===== src/rtl/fp_addsub_seq.sv =====
`default_nettype none
// ============================================================================
// Module   : fp_addsub_seq
// Brief    : Multi-cycle sequencer for single-precision add/sub. Latches
//            operands, resolves IEEE-754 special cases, holds the external
//            combinational adder inputs for LATENCY cycles, then captures and
//            saturates the sum.
// Revision : 1.0 - initial release
// ============================================================================
module fp_addsub_seq #(
    parameter int LATENCY = 2
) (
    input  logic        clk,
    input  logic        rst_n,
    input  logic        start,
    input  logic        op_sub,
    input  logic [31:0] op_a,
    input  logic [31:0] op_b,
    output logic [31:0] fadd_a,
    output logic [31:0] fadd_b,
    input  logic [31:0] fadd_result,
    output logic [31:0] result,
    output logic        done,
    output logic        busy,
    output logic        invalid,
    output logic        overflow
);

    localparam logic [1:0]  c_st_idle  = 2'd0;
    localparam logic [1:0]  c_st_check = 2'd1;
    localparam logic [1:0]  c_st_exec  = 2'd2;
    localparam logic [1:0]  c_st_done  = 2'd3;
    localparam logic [3:0]  c_last_cnt = 4'(LATENCY - 1);
    localparam logic [31:0] c_qnan     = 32'h7FC0_0000;

    logic [1:0]  r_state;
    logic [1:0]  w_next_state;
    logic [3:0]  r_cnt;
    logic [31:0] r_a;
    logic [31:0] r_b;
    logic [31:0] r_result;
    logic        r_invalid;
    logic        r_overflow;

    logic        w_accept;
    logic        w_capture;
    logic        w_special;
    logic [31:0] w_spec_result;
    logic        w_spec_invalid;

    // Operand classification; exponent zero is treated as zero (denormal flush)
    logic w_a_max, w_b_max, w_a_nan, w_b_nan, w_a_inf, w_b_inf, w_a_zero, w_b_zero;
    assign w_a_max  = (r_a[30:23] == 8'hFF);
    assign w_b_max  = (r_b[30:23] == 8'hFF);
    assign w_a_nan  = w_a_max && (r_a[22:0] != 23'd0);
    assign w_b_nan  = w_b_max && (r_b[22:0] != 23'd0);
    assign w_a_inf  = w_a_max && (r_a[22:0] == 23'd0);
    assign w_b_inf  = w_b_max && (r_b[22:0] == 23'd0);
    assign w_a_zero = (r_a[30:23] == 8'h00);
    assign w_b_zero = (r_b[30:23] == 8'h00);

    assign w_accept  = (r_state == c_st_idle) && start;
    assign w_capture = (r_state == c_st_exec) && (r_cnt == c_last_cnt);

    always_comb begin
        w_special      = 1'b1;
        w_spec_result  = 32'd0;
        w_spec_invalid = 1'b0;
        if (w_a_nan || w_b_nan || (w_a_inf && w_b_inf && (r_a[31] != r_b[31]))) begin
            w_spec_result  = c_qnan;
            w_spec_invalid = 1'b1;
        end else if (w_a_inf) begin
            w_spec_result = r_a;
        end else if (w_b_inf) begin
            w_spec_result = r_b;
        end else if (w_a_zero && w_b_zero) begin
            w_spec_result = {r_a[31] & r_b[31], 31'd0};
        end else if (w_a_zero) begin
            w_spec_result = r_b;
        end else if (w_b_zero) begin
            w_spec_result = r_a;
        end else if ((r_a[30:0] == r_b[30:0]) && (r_a[31] != r_b[31])) begin
            w_spec_result = 32'd0;
        end else begin
            w_special = 1'b0;
        end
    end

    always_ff @(posedge clk or negedge rst_n) begin
        if (!rst_n) begin
            r_state <= c_st_idle;
        end else begin
            r_state <= w_next_state;
        end
    end

    always_comb begin
        w_next_state = r_state;
        case (r_state)
            c_st_idle:  if (start) w_next_state = c_st_check;
            c_st_check: w_next_state = w_special ? c_st_done : c_st_exec;
            c_st_exec:  if (r_cnt == c_last_cnt) w_next_state = c_st_done;
            c_st_done:  w_next_state = c_st_idle;
            default:    w_next_state = c_st_idle;
        endcase
    end

    always_ff @(posedge clk or negedge rst_n) begin
        if (!rst_n) begin
            r_cnt      <= 4'd0;
            r_a        <= 32'd0;
            r_b        <= 32'd0;
            r_result   <= 32'd0;
            r_invalid  <= 1'b0;
            r_overflow <= 1'b0;
        end else begin
            if (r_state == c_st_exec && r_cnt != c_last_cnt) begin
                r_cnt <= r_cnt + 4'd1;
            end else begin
                r_cnt <= 4'd0;
            end

            if (w_accept) begin
                r_a        <= op_a;
                r_b        <= {op_b[31] ^ op_sub, op_b[30:0]};
                r_invalid  <= 1'b0;
                r_overflow <= 1'b0;
            end

            if (r_state == c_st_check && w_special) begin
                r_result  <= w_spec_result;
                r_invalid <= w_spec_invalid;
            end

            // Adder overflow saturates to a correctly signed infinity
            if (w_capture) begin
                if (fadd_result[30:23] == 8'hFF) begin
                    r_result   <= {fadd_result[31], 8'hFF, 23'd0};
                    r_overflow <= 1'b1;
                end else begin
                    r_result   <= fadd_result;
                end
            end
        end
    end

    assign fadd_a   = r_a;
    assign fadd_b   = r_b;
    assign result   = r_result;
    assign invalid  = r_invalid;
    assign overflow = r_overflow;
    assign done     = (r_state == c_st_done);
    assign busy     = (r_state != c_st_idle);

endmodule
`default_nettype wire


===== config.mk =====
export PLATFORM = ihp-sg13g2
export DESIGN_NAME = fp_addsub_seq
export DESIGN_NICKNAME = d
export VERILOG_FILES = /design/src/rtl/fp_addsub_seq.sv
export SDC_FILE = /design/constraint.sdc
export NUM_CORES = 1
export LEC_CHECK = 0
export BUFFER_PORTS_ARGS = -buffer_cell sg13g2_buf_2
export CORE_MARGIN = 20
export CORE_UTILIZATION = 45
export CTS_BUF_LIST = sg13g2_buf_4 sg13g2_buf_8
export CTS_CLUSTER_DIAMETER = 150
export DETAILED_ROUTE_END_ITERATION = 10
export PLACE_DENSITY = 0.72
export RECOVER_POWER = 25
export SYNTH_ARGS = -nofsm -noshare
export SYNTH_HDL_FRONTEND = slang
export SYNTH_SLANG_ARGS = --single-unit

===== constraint.sdc =====
create_clock -name clk -period 2.9 [get_ports clk]
set_input_delay 0.58 -clock clk [delete_from_list [all_inputs] [get_ports clk]]
set_output_delay 0.58 -clock clk [all_outputs]
set_load 0.01 [all_outputs]

==> results.txt <==
The hold buffer count at cts came out at 0. The tree is rooted in a buf_8. Entering global routing, the biggest net connects 17 pins. Among cell families on the critical path, the largest total delay comes from simple AND/OR/NAND/NOR gates.

In this run the number of cells on the critical path is 8. The delay of the slowest cell on the worst path is 300 ps. The depth of the worst register-to-register path is 8. The clock latency of the later-clocked register in the worst-skew pair came out at 240 ps. The final reports fail on max-fanout violations. The total of warnings raised by yosys is 1. The worst hold path cell count is 2. Measured along the y axis, the die boundary spans 189 um. The number of cells produced by synthesis is 504. Counting instances in the post-synthesis netlist gives the leading cell types as 104 x dfrbpq_1, 64 x mux2_1, 41 x a22oi_1.

The final number of max-transition violations came out at 0. The overall global routing resource usage came out at 9.83%. The number of vias per cell after detailed routing is 6.59. The mean instance size in the synthesized netlist is 19.9 um^2. The floorplan die width is 189 um. The die footprint is 35,800 um^2.

The post-cts gate resize count is 0. The design area came out at 12,300 um^2. The tightest min-delay check is of the flip-flop to flip-flop type. The floorplan core area is 21,400 um^2.

The number of top-level design ports came out at 200. The number of antenna violations at the first check in global routing came to 0. From synthesis to final layout, the design area changed by 22.5%. By instance count, the cell type seen most on the critical path is buf_1. Setup repair after global routing left no endpoint under its margin. The detailed router's first-iteration violation count is 323. The max-fanout violation count came out at 1. The tool flagged a number of max-cap violations equal to 0. The register bit total from synthesis is 104. The number of placement rows came out at 38. The critical path contains buffers and inverters numbering 2 combined. The flow inserted 0 tap cells. Derived from the worst setup path, the maximum achievable clock frequency is 560 MHz. The worst voltage drop across the vdd grid came out at 5.30 mV.

The setup slack on the worst flop-to-flop path came out at 1120 ps. The required time of the worst setup path came out at 3010 ps. For the pin with the worst max-slew slack, the measured transition is 326 ps. The post-DP HPWL came out at 22,100 um. The count of nets left with antenna violations once routing finished came out at 0. On the critical path, the stage with the largest delay is an instance of dfrbpq_1. Sorting the synthesized cells by area gives the leading types as dfrbpq_1 51%, mux2_1 12%, xnor2_1 4.6%. Summed over all failing endpoints, the final setup total negative slack is 0 ps.

The diode insertion count for antenna repair is 0. The CTS sink count came out at 104. The startpoint identified for the worst hold timing path is result[10]. The critical path is of the flip-flop to flip-flop type. The worst setup path is launched from a flip-flop. The H-tree depth came out at 4. Of the post-synthesis cell area, the dominant cell type holds 50.9%. The data arrival time at the worst-slack endpoint came out at 1890 ps. The number of post-CTS setup repair buffers came out at 0. The leading cell type by number of instances after synthesis is dfrbpq_1. The worst hold path terminates at result[10]. The detailed-router iteration count before antenna repair came out at 6. The number of global-route vias before repair is 5,153.

TritonCTS built the clock tree. Setup violations remaining at the end of the flow were counted as 0. The netlist area before placement is 10,000 um^2. Once the floorplan was initialized, standard cells occupied 46.9% of the core. The clock-pin transition on the worst setup and hold timing paths came out at 30 ps. For the finished layout, the period the worst path requires is 1780 ps. The routability congestion estimate is 0.591. The kind of capture point of the worst setup path is a flip-flop.

The total detailed-routing wirelength came out at 26,800 um. The number of buffers created by CTS came out at 17. The endpoint identified for the worst register-to-register timing path is result[13]. The part of the cycle the worst path needs came out at 61.5%. Of the synthesized area, sequential elements account for 50.9%. Synthesis instantiated 36 different standard cells from the library. In the routed design, unresolved DRC markers number 0.

After the last flow step, the layout net total stands at 841. Global routing finished with a remaining overflow of 0. The worst slew slack as a fraction of its limit came out at 87.0%. The fraction of layout cells with a size suffix above 1 is 31.3%. Input and output buffers added on the ports amount to 199.

The top fanout value on the critical path is 8. The clock arrives with 13.4 ps of skew. The top flip-flop cell by instance count after synthesis is dfrbpq_1. The worst-case clock buffer depth came out at 2. The static leakage is 0.646 uW. The per-cell routed wire length is 35.8 um. The cell area after placement came out at 11,800 um^2.

The run finished, with violations left. The largest total area in the synthesized netlist belongs to dfrbpq_1. The number of nets produced by synthesis is 604. The first-pass GRT wire length came out at 39,400 um. The total count of hold-check failures in the final report came out at 0. Traced cell by cell, the critical path runs through xnor2_1 > nand4_1 > nor4_1 > a21o_1 > buf_1 > and2_1 > buf_1 > a21oi_1. The reg-to-reg critical path startpoint is fadd_b[13]. The power density over the cells is 495 nW/um^2. The routed layout has 4,926 vias.
==> placed cells by master, fill, tap and decap left out, drive strengths merged <==
master,instances
inv,27
xor2,3
or3,2
xnor2,32
mux2,65
nand3,13
nor4,17
and4,5
a21o,4
nor2,8
buf,273
or4,1
a221oi,19
nand2,16
o21ai,35
dfrbpq,104
nand4,14
and3,35
nor2b,1
nand2b,3
and2,10
a21oi,14
or2,3
nor3,2
a22oi,41
==> flip-flops by register name, summed over array words and instances (netlist names) <==
| signal | cells |
|---|---|
| fadd_a | 32 |
| fadd_b | 32 |
| invalid | 1 |
| overflow | 1 |
| r_cnt | 4 |
| r_state | 2 |
| result | 32 |
==> layout make-up <==
cell class                      count  area, um^2
Fill cell                        1150        9100
Sequential cell                   104        5090
Multi-Input combinational cell    343        4410
Timing Repair Buffer              256        2220
Clock buffer                       17         401
Inverter                           19         103
Clock inverter                      8        43.5
==> cell families after synthesis <==
group                     share of synthesized area, %
AOI/OAI and AO/OA                                 12.1
and+or+nand+nor                                   15.0
muxes                                             11.8
buffers and inverters                             5.09
xor gates and xnor gates                          5.07
DFF                                               50.9
==> power by group <==
| group | total [uW] | switching (uW) | internal, uW |
|---|---|---|---|
| Clock | 783 | 347 | 436 |
| Sequential | 3360 | 607 | 2750 |
| Combinational | 1930 | 889 | 1040 |
==> routing by layer <==
metal,global-route usage (%),up-vias,routed length [um]
Metal5,0,-,0
Metal4,0.199,0,998
Metal3,15.8,142,12200
Metal2,24.4,2343,13600
Metal1,-,2441,-
==> metrics by stage <==
step / utilization, % / std cells / hold WS, ps / total power [uW] / setup WS, ps
after global placement: 55.3 / 722 / 275 / 5260 / 1170
after CTS: 57.4 / 747 / 290 / 6100 / 1120
after floorplan: - / 504 / 287 / 4360 / 1460
after detailed placement: 55.3 / 722 / 279 / 5310 / 1140
final: 57.4 / 747 / 291 / 6070 / 1120
after global routing: 57.4 / 747 / 302 / 6360 / 953
==> worst reg2reg max path, stage by stage, from the launching register on <==
cell	delay, ps
dfrbpq_1	300
xnor2_1	140
nand4_1	130
nor4_1	250
a21o_1	190
buf_1	170
and2_1	190
buf_1	190
a21oi_1	90
==> how the worst max path moves through the flow <==
stage / startpoint / end / slack [ps]
2_1_floorplan: start / fadd_a[7] / 1460
3_3_place_gp: start / fadd_b[24] / 1170
3_5_place_dp: start / fadd_b[24] / 1140
4_1_cts: fadd_b[13] / result[13] / 1120
5_1_grt: r_state[0] / result[15] / 950
6_report: fadd_b[13] / result[13] / 1120
Power figures use the tool's default switching activity.
